`config.mk`:
```
export PLATFORM = ihp-sg13g2
export DESIGN_NAME = next_pc_predict
export DESIGN_NICKNAME = d
export VERILOG_FILES = /design/src/rtl/next_pc_predict.sv
export SDC_FILE = /design/constraint.sdc
export NUM_CORES = 1
export LEC_CHECK = 0
export BUFFER_PORTS_ARGS = -buffer_cell sg13g2_buf_4
export CAP_MARGIN = 20
export CORE_MARGIN = 24
export CORE_UTILIZATION = 61
export DETAILED_ROUTE_END_ITERATION = 7
export GPL_TIMING_DRIVEN = 0
export MAX_ROUTING_LAYER = Metal4
export PLACE_DENSITY = 0.84
export REMOVE_ABC_BUFFERS = 1
export SETUP_SLACK_MARGIN = 0.1
export SYNTH_ARGS = -nofsm -noshare
export SYNTH_HDL_FRONTEND = slang
export SYNTH_SLANG_ARGS = --single-unit
```
`constraint.sdc`:
```
create_clock -name clk -period 3 [get_ports clk]
set_clock_uncertainty 0.15 [all_clocks]
set_input_delay 0.6 -clock clk [delete_from_list [all_inputs] [get_ports clk]]
set_output_delay 0.6 -clock clk [all_outputs]
set_load 0.02 [all_outputs]
```
`src/rtl/next_pc_predict.sv`:
```
// Fetch-PC generator: holds the fetch PC and selects redirect, stall hold, BTB
// prediction or PC+4; the direct-mapped BTB is trained by resolved branches.
module next_pc_predict #(
    parameter int unsigned   AW          = 32,
    parameter logic [AW-1:0] RESET_PC    = '0,
    parameter int unsigned   BTB_ENTRIES = 16
) (
    input  logic          clk,
    input  logic          rst_n,
    input  logic          stall_i,
    input  logic          redirect_i,
    input  logic [AW-1:0] redirect_pc_i,
    input  logic          upd_valid_i,
    input  logic [AW-1:0] upd_pc_i,
    input  logic          upd_taken_i,
    input  logic [AW-1:0] upd_target_i,
    output logic [AW-1:0] pc_o,
    output logic [AW-1:0] pc4_o,
    output logic          pred_taken_o,
    output logic [AW-1:0] pred_target_o
);

    localparam int unsigned IDX_W = $clog2(BTB_ENTRIES);
    localparam int unsigned TAG_W = AW - IDX_W - 2;
    localparam int unsigned TGT_W = AW - 2;

    function automatic logic [1:0] sat_inc(input logic [1:0] c);
        return (c == 2'b11) ? c : c + 2'b01;
    endfunction

    function automatic logic [1:0] sat_dec(input logic [1:0] c);
        return (c == 2'b00) ? c : c - 2'b01;
    endfunction

    logic [AW-1:0]          pc_q, pc_d;
    logic [BTB_ENTRIES-1:0] valid_q, valid_d;
    logic [TAG_W-1:0]       tag_q [BTB_ENTRIES];
    logic [TAG_W-1:0]       tag_d [BTB_ENTRIES];
    logic [1:0]             ctr_q [BTB_ENTRIES];
    logic [1:0]             ctr_d [BTB_ENTRIES];
    logic [TGT_W-1:0]       tgt_q [BTB_ENTRIES];
    logic [TGT_W-1:0]       tgt_d [BTB_ENTRIES];

    logic [IDX_W-1:0] lk_idx, upd_idx;
    logic [TAG_W-1:0] lk_tag, upd_tag;
    logic             lk_hit, upd_hit;
    logic             pred_taken;
    logic [AW-1:0]    pred_target;
    logic             unused_low_bits;

    assign lk_idx  = pc_q[IDX_W+1:2];
    assign lk_tag  = pc_q[AW-1:IDX_W+2];
    assign upd_idx = upd_pc_i[IDX_W+1:2];
    assign upd_tag = upd_pc_i[AW-1:IDX_W+2];

    // Byte-offset bits of incoming addresses carry no information for word fetch.
    assign unused_low_bits = ^{redirect_pc_i[1:0], upd_pc_i[1:0], upd_target_i[1:0]};

    // Valid gates the unreset tag/counter/target arrays so outputs never go X.
    always_comb begin
        // NOTE: every variable gets a default first so no path leaves it unassigned (no latch).
        lk_hit      = 1'b0;
        pred_taken  = 1'b0;
        pred_target = '0;
        if (valid_q[lk_idx] && (tag_q[lk_idx] == lk_tag)) begin
            lk_hit = 1'b1;
        end
        if (lk_hit && ctr_q[lk_idx][1]) begin
            pred_taken  = 1'b1;
            pred_target = {tgt_q[lk_idx], 2'b00};
        end
    end

    always_comb begin
        pc_d = pc_q + AW'(4);
        if (redirect_i) begin
            pc_d = {redirect_pc_i[AW-1:2], 2'b00};
        end else if (stall_i) begin
            pc_d = pc_q;
        end else if (pred_taken) begin
            pc_d = pred_target;
        end
    end

    always_comb begin
        valid_d = valid_q;
        tag_d   = tag_q;
        ctr_d   = ctr_q;
        tgt_d   = tgt_q;
        upd_hit = valid_q[upd_idx] && (tag_q[upd_idx] == upd_tag);
        if (upd_valid_i) begin
            if (upd_hit) begin
                if (upd_taken_i) begin
                    ctr_d[upd_idx] = sat_inc(ctr_q[upd_idx]);
                    tgt_d[upd_idx] = upd_target_i[AW-1:2];
                end else begin
                    ctr_d[upd_idx] = sat_dec(ctr_q[upd_idx]);
                end
            end else if (upd_taken_i) begin
                // Allocate weakly taken so a single taken branch starts predicting.
                valid_d[upd_idx] = 1'b1;
                tag_d[upd_idx]   = upd_tag;
                ctr_d[upd_idx]   = 2'b10;
                tgt_d[upd_idx]   = upd_target_i[AW-1:2];
            end
        end
    end

    always_ff @(posedge clk or negedge rst_n) begin
        // NOTE: non-blocking assignments so every flop samples pre-edge values.
        if (!rst_n) begin
            pc_q    <= RESET_PC;
            valid_q <= '0;
        end else begin
            pc_q    <= pc_d;
            valid_q <= valid_d;
        end
    end

    // NOTE: BTB payload arrays are deliberately unreset; clearing valid_q is enough.
    always_ff @(posedge clk) begin
        tag_q <= tag_d;
        ctr_q <= ctr_d;
        tgt_q <= tgt_d;
    end

    assign pc_o          = pc_q;
    assign pc4_o         = pc_q + AW'(4);
    assign pred_taken_o  = pred_taken;
    assign pred_target_o = pred_target;

endmodule

```
After elaboration in Yosys (flattened, before gate mapping). Cells that the tools add are included.

Register bits after elaboration: 976. Input bits: 102.

Add/subtract/negate cells: 3. Order comparisons: 6. Equal/unequal tests: 4. Muxes and demuxes: 42. Bitwise operators: 7. Reductions and logical operators: 10.

Operators by type and width (count): bitwise mux 480 bit (1); bitwise mux 416 bit (1); 2-to-1 mux 32 bit (7); binary-select mux 26 bit (select 4 bit) (2); 2-to-1 mux 26 bit (5); binary-select mux 30 bit (select 4 bit) (1); demux 30 bit (select 4 bit) (1); demux 26 bit (select 4 bit) (1); 2-to-1 mux 30 bit (3); bitwise mux 32 bit (2); == test 26 bit (2); adder 32 x 3 -> 32 bit (second input constant) (1); OR 16 bit (2); bitwise AND 16 bit (1); binary-select mux 2 bit (select 4 bit) (2); inverter 16 bit (1); 2-to-1 mux 2 bit (7); greater-or-equal comparator 5 bit (second input constant) (2); less-than comparator 4 x 5 -> 1 bit (second input constant) (2); inverter 4 -> 5 bit (2); binary-select mux 1 bit (select 4 bit) (2); demux 2 bit (select 4 bit) (1); logical AND 1 bit (5); less-than comparator 5 x 1 -> 1 bit (second input constant) (1); 12 further kinds (17).

Depth between registers and ports, before layout. Gate-level depths: netlist of the first run.

Depth in word-level cells: 12. Depth in mapped cells: 17. Depth with buffers taken out: 10.

Worst setup path after synthesis of the first run. Ideal clock, no wire load.

Kind: register to output. Start point: register pc_q[2], in the netlist pc_o[2]. End point: output port pred_target_o[10]. Data arrival time: 2.100 ns. Data required time: 2.250 ns. Path slack: 0.150 ns. Stages on the path, launching flop included: 16. Path through: dfrbpq_1 buf_8 buf_8 buf_4 buf_8 mux4_1 a221oi_1 xor2_1 nand4_1 or4_1 buf_4 inv_2 buf_8 buf_8 buf_4 and2_1.

Cells in the longest elaborated chain, start to end: 9. Elaborated cells between the ends (all ways): 17.

Ends and longest elaborated chain: from (decl) (RTL line 35) `logic [AW-1:0] pc_q, pc_d;`; from (signal assigned) (RTL line 115) `pc_q <= pc_d;`; inverter 4 -> 5 bit (implied by the code) (RTL line 65, 68, 70); binary-select mux 26 bit (select 4 bit) (RTL line 65) `if (valid_q[lk_idx] && (tag_q[lk_idx] == lk_tag)) begin`; 2-to-1 mux 26 bit (implied by the code) (2 in series) (RTL line 65); == test 26 bit (RTL line 65); logical AND 1 bit (RTL line 65); 2-to-1 mux 1 bit (RTL line 65); logical AND 1 bit (RTL line 68) `if (lk_hit && ctr_q[lk_idx][1]) begin`; 2-to-1 mux 32 bit (*) (RTL line 68); to (decl) (RTL line 20) `output logic [AW-1:0] pred_target_o`.

Every way passes the cells marked *; elsewhere a longest branch is shown, timed or not. The select of a mux whose other input is x is not followed.

Final worst setup path of the first run.
Start point: register pc_q[3], in the netlist pc_o[3]. End point: output port pred_target_o[7].

The elaborated chain is that of the path after synthesis.

==> key figures, run 1 <==
Synthesis
  – Register area share after synthesis: 51.6%
  – Area fraction of the dominant cell type after synthesis: approximately 52%
  – Synth unique cells: 38
  – Top cells by area, synth: dfrbpq_1 52%, mux2_1 20%, mux4_1 15%
  – Synth cell count leaders: 1024 x mux2_1, 974 x dfrbpq_1, 362 x mux4_1, 271 x buf_1, 79 x nor2_1
  – Count leader, synth: mux2_1
  – Yosys Warn Count: 1
  – FF+latch count, synth: 974
  – Mapped cell area: 92400 µm²
  – Synth Flop Type: dfrbpq_1
  – Area leader, netlist: dfrbpq_1
  – Synth Instances: roughly 3500
  – Syn_area_per_cell: 26.3 µm²

Die
  – Row count: just over 100
  – # IOs: between 150 and 200
  – Full die area: 191000 µm²
  – Die Span Y: 437 µm
  – Initial Utilization: 61.7%
  – Area of the core: 150000 µm²
  – Die W: 437 µm
  – Tap Count: 0

Placement
  – GPL Wtd Cong: about 0.67
  – I/O Buffers: 186
  – Final HPWL DP: between 150000 and 200000 µm
  – Cell count after placement: around 4700

Critical path
  – WP data required: 2.25 ns
  – CP Max Fanout: 8
  – CP Class: flop to output pin
  – Worst reg2reg path startpoint: pc_o[3]$_DFFE_PN0P_
  – CP Capture Type: output pin
  – Startpoint types: flop
  – Worst Setup SP: pc_o[3]$_DFFE_PN0P_
  – Critical path arrival: 3.46 ns

Global routing
  – Antenna violations before repair: 1
  – Vias in the first global route: 35598
  – Tot GR Track Use: 21.1%
  – GRT overflow: 0
  – Global-route wire length before repair: 327000 µm
  – Pin count of the biggest net entering global routing: 17

STA
  – Slew headroom: 78.8%
  – Final setup fails: about 110
  – Worst setup margin: -1.21 ns
  – RSZ-0062 raised after global routing: true
  – Hold_ws: 0.165 ns
  – Setup total negative slack: -50.14 ns
  – Tcrit/Tclk final: 140%
  – Minimum clock period: about 4.2 ns
  – Max frequency: 0.238 GHz
  – Max-fanout violation count: 1
  – Actual slew at the worst max-slew pin: 0.532 ns
  – Final Max Slew Viols: 0
  – Fin. Hold Viols: 0

Route
  – Metal2 WL: around 120000 µm
  – Drt pass-1 iters: 5
  – Post-DRT Antenna Nets: 0
  – Metal4 WL: between 20000 and 25000 µm
  – Initial DRC count: about 3300
  – Via density: 7.24
  – Metal3 WL: roughly 100000 µm
  – Vias: 36065
  – DRC violations left: 0
  – Routed len/inst: approximately 48 µm
  – Drt total wl: 238000 µm

Layout
  – Share of cells above drive strength 1: 14.2%
  – Storage cell area: 47700 µm²
  – Combined area of the multi-input logic cells: roughly 39000 µm²
  – Layout area overhead: 22.7%
  – Post-Layout Cell Count: 4984
  – Fillers: 4998
  – Nets: 5081
  – Inserted Diodes: 0

Clocking
  – CTS clk-pin slew, worst paths: 0.02 ns
  – Clock sinks: 974
  – Clk Latency, worst-skew pair: 0.42 ns
  – CTS Buf Count: 171
  – Clk buf depth: 4
  – H-tree levels: 5
  – CTS root buf: buf_16
  – TritonCTS clock tree: done

Worst hold path
  – Worst hold path startpoint: tgt_q[321]$_DFFE_PP_
  – Min-Delay Path Class: flop to flop

Power
  – Total power: ~40 mW
  – P per Cell Area: approximately 360 nW/µm²
  – Leak: 3400 nW
  – VDD IR-drop max: about 0.015 V

Status
  – Status: complete, but fails checks
  – Failing checks: fanout limit, setup timing

Flow run
  – Max-Cap Viols: 0
## cell usage in the layout (no fill, tap or decap), drive strengths merged, types with 19 or more instances in the layout
master  netlist  routed
a22oi        52      52
a21o         25      25
nand3        51      51
mux2       1024    1024
nor2b        30      30
inv          59      60
nand2b       19      19
a21oi        56      56
nand2        52      52
nor2         79      79
or2          27      27
o21ai        26      26
xor2         24      24
a221oi       24      24
mux4        362     362
tiehi         1     928
buf         434     976
dfrbpq      974     974
xnor2        45      45
and2         64      64
## path summary, 6_finish.rpt
check                      depth (start not counted)                     end  slack (ns)
max reg2reg                                       20     pc_o[4]$_DFFE_PN0P_       -0.58
max                                               18        pred_target_o[7]       -1.21
min reg2reg                                        1    tgt_q[321]$_DFFE_PP_        0.17
min                                                1    tgt_q[321]$_DFFE_PP_        0.17
min in group asynchronous                          2    pc_o[30]$_DFFE_PN0P_        0.62
max in group asynchronous                          5  valid_q[9]$_DFFE_PN0P_        1.31
## cell type report
cell class	count	share of cell area, %
clock buffers	177	7.08
clock inverters	1	0.00640
inverters	59	0.302
multi-input cells	2040	34.6
flip-flops and latches	974	42.1
tie cells	934	5.98
repair buffers	799	9.97
## state kept, by name, indices dropped and copies added (netlist names)
signal / flops
tgt_q: 480
ctr_q: 32
pc_o: 30
tag_q: 416
valid_q: 16
## report_power, final
part	internal, mW	switching (mW)
combinational	3.28	2.40
clock	8.59	4.30
sequential	20.7	1.23
total	32.6	7.93
## repair_timing
item	CTS	global route
endpoints found under the setup margin	943	453
pin swaps	39	21
cloned	0	0
setup buffers	76	37
gates resized for setup	578	111
hold buffers	0	0
## through the flow
step	utilization, %	setup WS (ns)	area, µm²
2_1_floorplan	-	-7.25	93900
3_3_place_gp	64.4	-12.03	96600
3_5_place_dp	66.9	-3.38	100000
4_1_cts	75.0	-1.11	112000
5_1_grt	75.7	-1.38	113000
6_report	75.7	-1.21	113000
## layer usage
layer   GRT usage (%)  vias up  share of wire, %
Metal1              -    16147                 -
Metal2           37.5    17789                49
Metal4           1.52        0               8.6
Metal3           23.8     2129                42
Metal5              -        -                 0
## critical path, stage by stage (launching register included)
cell and delay, ns:
dfrbpq_2 0.25, buf_8 0.13, buf_2 0.18, buf_2 0.22, nand2b_1 0.19, nor2_1 0.11, nor4_1 0.09, a221oi_1 0.37
xor2_1 0.39, nand4_1 0.21, or4_1 0.26, buf_8 0.10, inv_8 0.03, buf_16 0.07, buf_16 0.08, buf_16 0.07
buf_16 0.07, and2_1 0.12, buf_8 0.10
## cell families (layout without fill, tap and decap cells)
kind of cell	Yosys count	count (layout)	share of synthesized area [%]
other	2	934	0.0157
xor gates and xnor gates	69	69	1.08
AOI/OAI and AO/OA	183	183	2.14
buffers and inverters	493	1036	6.13
and+or+nand+nor	402	402	3.98
muxes	1386	1386	35.0
DFF	974	974	51.6
(Power assumes the default switching activity.)
==> run 2, diff against run 1 <==
- clock period: 3 -> 4.77 ns (I/O delays scaled with it)
==> key figures, run 2 (synthesis results as in run 1) <==
Global routing
  – Vias in the first global route: 34603
  – Tot GR Track Use: about 20%
  – Global-route wire length before repair: 309000 µm
  – Pin count of the biggest net entering global routing: 17
  – GRT overflow: 0
  – Antenna violations before repair: 1

Die
  – Die W: 437 µm
  – Die Span Y: about 440 µm
  – Tap Count: 0
  – # IOs: between 150 and 200
  – Area of the core: 150000 µm²
  – Initial Utilization: approximately three fifths
  – Full die area: 191000 µm²
  – Row count: 102

Clocking
  – Clk Latency, worst-skew pair: 0.42 ns
  – CTS Buf Count: 171
  – TritonCTS clock tree: done
  – CTS clk-pin slew, worst paths: 0.02 ns
  – H-tree levels: 5
  – CTS root buf: buf_16
  – Clock sinks: 974
  – Clk buf depth: 4

Layout
  – Leading cell type in the layout, fill and taps excluded: mux2_1
  – Combined area of the multi-input logic cells: 39100 µm²
  – Share of cells above drive strength 1: 10.5%
  – Nets: 5004
  – Storage cell area: 47700 µm²
  – Post-Layout Cell Count: 4907
  – Largest register FFs: 480
  – Top reg by flops: tgt_q
  – Layout area overhead: 18.6%
  – Most frequent cells in the layout: 1024 x mux2_1, 971 x dfrbpq_1, 928 x tiehi, 416 x buf_1, 362 x mux4_1
  – Biggest regs: tgt_q: 480 flops, tag_q: 416 flops, ctr_q: 32 flops
  – Inserted Diodes: 0
  – Final Util: 73.1%
  – Fillers: 5513

STA
  – Final setup fails: 0
  – Slew headroom: 78.6%
  – Final Max Slew Viols: 0
  – RSZ-0062 raised after global routing: true
  – Actual slew at the worst max-slew pin: 0.536 ns
  – Hold_ws: 0.165 ns
  – Minimum clock period: between 4 and 5 ns
  – Max frequency: about 0.21 GHz
  – Worst setup margin: 0.0980 ns
  – Tcrit/Tclk final: 97.9%
  – Fin. Hold Viols: 0
  – Max-fanout violation count: 1
  – Setup total negative slack: 0 ns

Status
  – Status: complete, but fails checks
  – Failing checks: fanout limit

Placement
  – GPL Wtd Cong: about 0.67
  – Final HPWL DP: approximately 160000 µm
  – Dpl ws: -1.97 ns
  – I/O Buffers: 186
  – Cell count after placement: 4706

Critical path
  – CP max-delay cell: buf_1
  – Most used cell, CP: buf_1
  – CP Class: input pin to flop
  – Crit-path cells: buf_4 -> buf_1 -> buf_1 -> buf_1 -> mux4_1 -> mux2_1 -> nor2_1 -> nor4_1 -> o21ai_1 -> nor4_2 -> buf_2 -> nand4_1 -> buf_1 -> buf_2 -> buf_1 -> buf_1 -> and2_1 -> buf_2 -> buf_4 -> buf_2 -> mux2_1
  – Startpoint types: input pin
  – CP Buf/Inv Count: 12
  – CP peak stage delay: about 0.35 ns
  – Critical path arrival: 4.80 ns
  – CP Max Fanout: 8
  – CP Capture Type: flop
  – WP data required: ~4.9 ns
  – Delay-heaviest family, CP: buffers and inverters

Route
  – Post-DRT Antenna Nets: 0
  – Initial DRC count: 2701
  – Drt total wl: between 200000 and 250000 µm
  – DRC violations left: 0
  – Vias: 34141
  – Via density: 6.96
  – Routed len/inst: 44.8 µm
  – Drt pass-1 iters: 5

Worst hold path
  – Min-Delay Path Class: flop to flop

Power
  – Leak: 3470 nW
  – P per Cell Area: roughly 230 nW/µm²
  – VDD IR-drop max: between 0.009 and 0.01 V

Flow run
  – Max-Cap Viols: 0
## run 2: routing by layer
metal	vias to the layer above	wire, µm	share of wire [%]	track usage, %
Metal5	-	0	0	-
Metal4	0	13300	6.1	1.54
Metal3	1417	97900	45	23.3
Metal2	16720	109000	49	34.3
Metal1	16004	-	-	-
## run 2: layout make-up
| class | count | share of cell area (%) |
|---|---|---|
| Sequential cell | 974 | 43.5 |
| Multi-Input combinational cell | 2040 | 35.7 |
| Clock buffer | 177 | 7.32 |
| Timing Repair Buffer | 722 | 6.99 |
| Tie cell | 934 | 6.18 |
| Inverter | 59 | 0.306 |
| Clock inverter | 1 | 0.00662 |
## run 2: power breakdown
part           internal, mW  switching (mW)
Combinational          2.01            1.41
Clock                  5.40            2.64
Sequential             13.0           0.731
Total                  20.4            4.78
## run 2: per-stage QoR
stage | total power [mW] | instance area, µm²
5_1_grt | 25.8 | 110000
2_1_floorplan | 16.8 | 93900
4_1_cts | 25.1 | 109000
3_3_place_gp | 18.3 | 96600
3_5_place_dp | 17.0 | 100000
6_report | 25.2 | 110000
## run 2: path summary, 6_finish.rpt
check / start / endpoint / slack (ns) / cells past startpoint
min: tgt_q[89]$_DFFE_PP_ / tgt_q[89]$_DFFE_PP_ / 0.16 / 1
min reg2reg: tgt_q[89]$_DFFE_PP_ / tgt_q[89]$_DFFE_PP_ / 0.16 / 1
max: upd_pc_i[2] / tag_q[217]$_DFFE_PP_ / 0.1 / 21
min in group asynchronous: rst_n / pc_o[2]$_DFFE_PN0P_ / 1.02 / 2
max reg2reg: pc_o[3]$_DFFE_PN0P_ / pc_o[12]$_DFFE_PN0P_ / 1.28 / 20
max in group asynchronous: rst_n / valid_q[9]$_DFFE_PN0P_ / 2.70 / 5
## run 2: timing repair
item,CTS,global route
setup buffers,5,18
hold buffers,0,0
pin swaps,9,8
resized for setup,175,63
setup endpoints to repair,466,212
## run 2: worst reg2reg max path, delay by kind of cell, from the launching register on
kind | cells | stage delay, ns
AOI/OAI and AO/OA | 1 | 0.11
and+or+nand+nor | 4 | 1.10
DFF | 1 | 0.25
buffers and inverters | 11 | 1.11
muxes | 4 | 0.67
==> run 3, diff against run 2 <==
- CORE_UTILIZATION: 61 -> 66
- PLACE_DENSITY: 0.84 -> 0.9
- clock period: 4.77 -> 5.75 ns (I/O delays scaled with it)
==> key figures, run 3 (synthesis results as in run 1) <==
STA
  – Actual slew at the worst max-slew pin: 0.659 ns
  – Hold_ws: 0.164 ns
  – Final setup fails: 0
  – Max frequency: 0.178 GHz
  – Minimum clock period: between 5 and 6 ns
  – Worst setup margin: 0.131 ns
  – RSZ-0062 raised after global routing: false
  – Max-fanout violation count: 1
  – Tcrit/Tclk final: 97.7%
  – Slew headroom: 73.7%
  – Fin. Hold Viols: 0
  – Final Max Slew Viols: 0

Global routing
  – Global-route wire length before repair: about 320000 µm
  – Tot GR Track Use: 22.3%
  – Antenna violations before repair: 0
  – Vias in the first global route: about 36000
  – Pin count of the biggest net entering global routing: 17
  – GRT overflow: 0

Power
  – Leak: 2860 nW
  – P per Cell Area: 194 nW/µm²
  – Total power: 21.0 mW
  – VDD IR-drop max: between 0.004 and 0.005 V

Critical path
  – Crit path to: tag_q[35]$_DFFE_PP_
  – Critical path arrival: ~5.8 ns
  – Delay-heaviest family, CP: buffers and inverters
  – Crit-path cells: buf_4 -> buf_1 -> buf_1 -> buf_1 -> buf_1 -> mux2_1 -> mux4_1 -> mux2_1 -> xnor2_1 -> nand2_1 -> nor4_2 -> nand4_1 -> buf_1 -> buf_1 -> buf_1 -> buf_1 -> and2_2 -> buf_1 -> buf_2 -> buf_1 -> mux2_1
  – Crit path depth: 21
  – Flop-to-flop setup slack: 1.63 ns
  – CP Buf/Inv Count: 12
  – Worst reg2reg path startpoint: pc_o[3]$_DFFE_PN0P_
  – Most used cell, CP: buf_1
  – Worst Setup SP: upd_pc_i[2]
  – CP max-delay cell: buf_1
  – WP data required: 5.88 ns
  – FF-to-FF path depth: 19
  – Startpoint types: input pin
  – CP Max Fanout: 8
  – CP Class: input pin to flop
  – CP Capture Type: flop
  – CP peak stage delay: 0.36 ns
  – RR Endpoint: pc_o[7]$_DFFE_PN0P_

Route
  – Post-DRT Antenna Nets: 0
  – Routed len/inst: ~47 µm
  – Metal3 WL: 100000 µm
  – Drt total wl: 229000 µm
  – Via density: 7.35
  – Metal4 WL: 18700 µm
  – DRC violations left: 0
  – Drt pass-1 iters: 7
  – Metal2 WL: between 100000 and 150000 µm
  – Initial DRC count: 3169
  – Vias: 35880

Die
  – Row count: 98
  – # IOs: a little under 200
  – Initial Utilization: 66.7%
  – Die W: 422 µm
  – Full die area: between 150000 and 200000 µm²
  – Tap Count: 0
  – Die Span Y: about 420 µm
  – Area of the core: 139000 µm²

Layout
  – Top reg by flops: tgt_q
  – Biggest regs: tgt_q: 480 flops, tag_q: 416 flops, ctr_q: 32 flops
  – Largest register FFs: between 400 and 500
  – Layout area overhead: 17.4%
  – Leading cell type in the layout, fill and taps excluded: mux2_1
  – Final Util: between 70% and 80%
  – Most frequent cells in the layout: 1024 x mux2_1, 974 x dfrbpq_1, 928 x tiehi, 461 x buf_1, 362 x mux4_1
  – Share of cells above drive strength 1: 8.75%
  – Nets: approximately 5000
  – Inserted Diodes: 0

Status
  – Failing checks: fanout limit
  – Status: complete, but fails checks

Placement
  – I/O Buffers: ~190
  – Final HPWL DP: 161000 µm
  – GPL Wtd Cong: 0.675
  – Dpl ws: -1.57 ns

Clocking
  – # hold bufs at CTS: 0
  – H-tree levels: 5
  – Clk buf depth: 4
  – Clock sinks: 974
  – CTS Buf Count: 171
  – CTS root buf: buf_16
  – Clk Latency, worst-skew pair: 0.41 ns
  – TritonCTS clock tree: done
  – CTS clk-pin slew, worst paths: 0.02 ns

Flow run
  – Max-Cap Viols: 0

Worst hold path
  – Min-Delay Path Class: flop to flop
==> run 3: power by group <==
part / internal [mW] / total, mW / switching (mW)
Sequential: 10.8 / 11.5 / 0.636
Clock: 4.48 / 6.70 / 2.22
Combinational: 1.63 / 2.85 / 1.22
Total: 16.9 / 21.0 / 4.08
==> run 3: timing repair <==
item | CTS | global route
setup buffers | 0 | 2
setup endpoints to repair | 60 | 27
pin swaps | 3 | 4
gates cloned | 0 | 0
resized for setup | 47 | 21
==> run 3: per-stage QoR <==
step / setup TNS, ns / cell area (µm²) / instances
final: 0 / 108000 / 4879
after global placement: -1582.75 / 96600 / 4193
after floorplan: -386.62 / 93900 / 4007
after global routing: 0 / 108000 / 4879
after CTS: 0 / 108000 / 4877
after detailed placement: -47.44 / 100000 / 4699
==> run 3: routing by layer <==
metal | part of all wire (%) | GRT usage [%]
Metal3 | 44 | 25.3
Metal5 | 0 | -
Metal4 | 8.2 | 1.83
Metal2 | 48 | 39.0
==> run 3: how the worst min path moves through the flow <==
stage                           end  depth (start not counted)                  from
2_1_floorplan   ctr_q[26]$_DFFE_PP_                          2   ctr_q[26]$_DFFE_PP_
3_3_place_gp    ctr_q[16]$_DFFE_PP_                          2   ctr_q[16]$_DFFE_PP_
3_5_place_dp   tgt_q[186]$_DFFE_PP_                          1  tgt_q[186]$_DFFE_PP_
6_report       tgt_q[100]$_DFFE_PP_                          1  tgt_q[100]$_DFFE_PP_
4_1_cts        tgt_q[474]$_DFFE_PP_                          1  tgt_q[474]$_DFFE_PP_
5_1_grt         tgt_q[77]$_DFFE_PP_                          1   tgt_q[77]$_DFFE_PP_
==> run 3: final cells by class <==
| type | count | area, µm² |
|---|---|---|
| clock buffer | 177 | 8030 |
| clock inverter | 1 | 7.26 |
| fill | 4361 | 30000 |
| inverter | 59 | 323 |
| multi-input combinational | 2040 | 39000 |
| sequential | 974 | 47700 |
| tie | 934 | 6780 |
| timing repair buffer | 694 | 6600 |
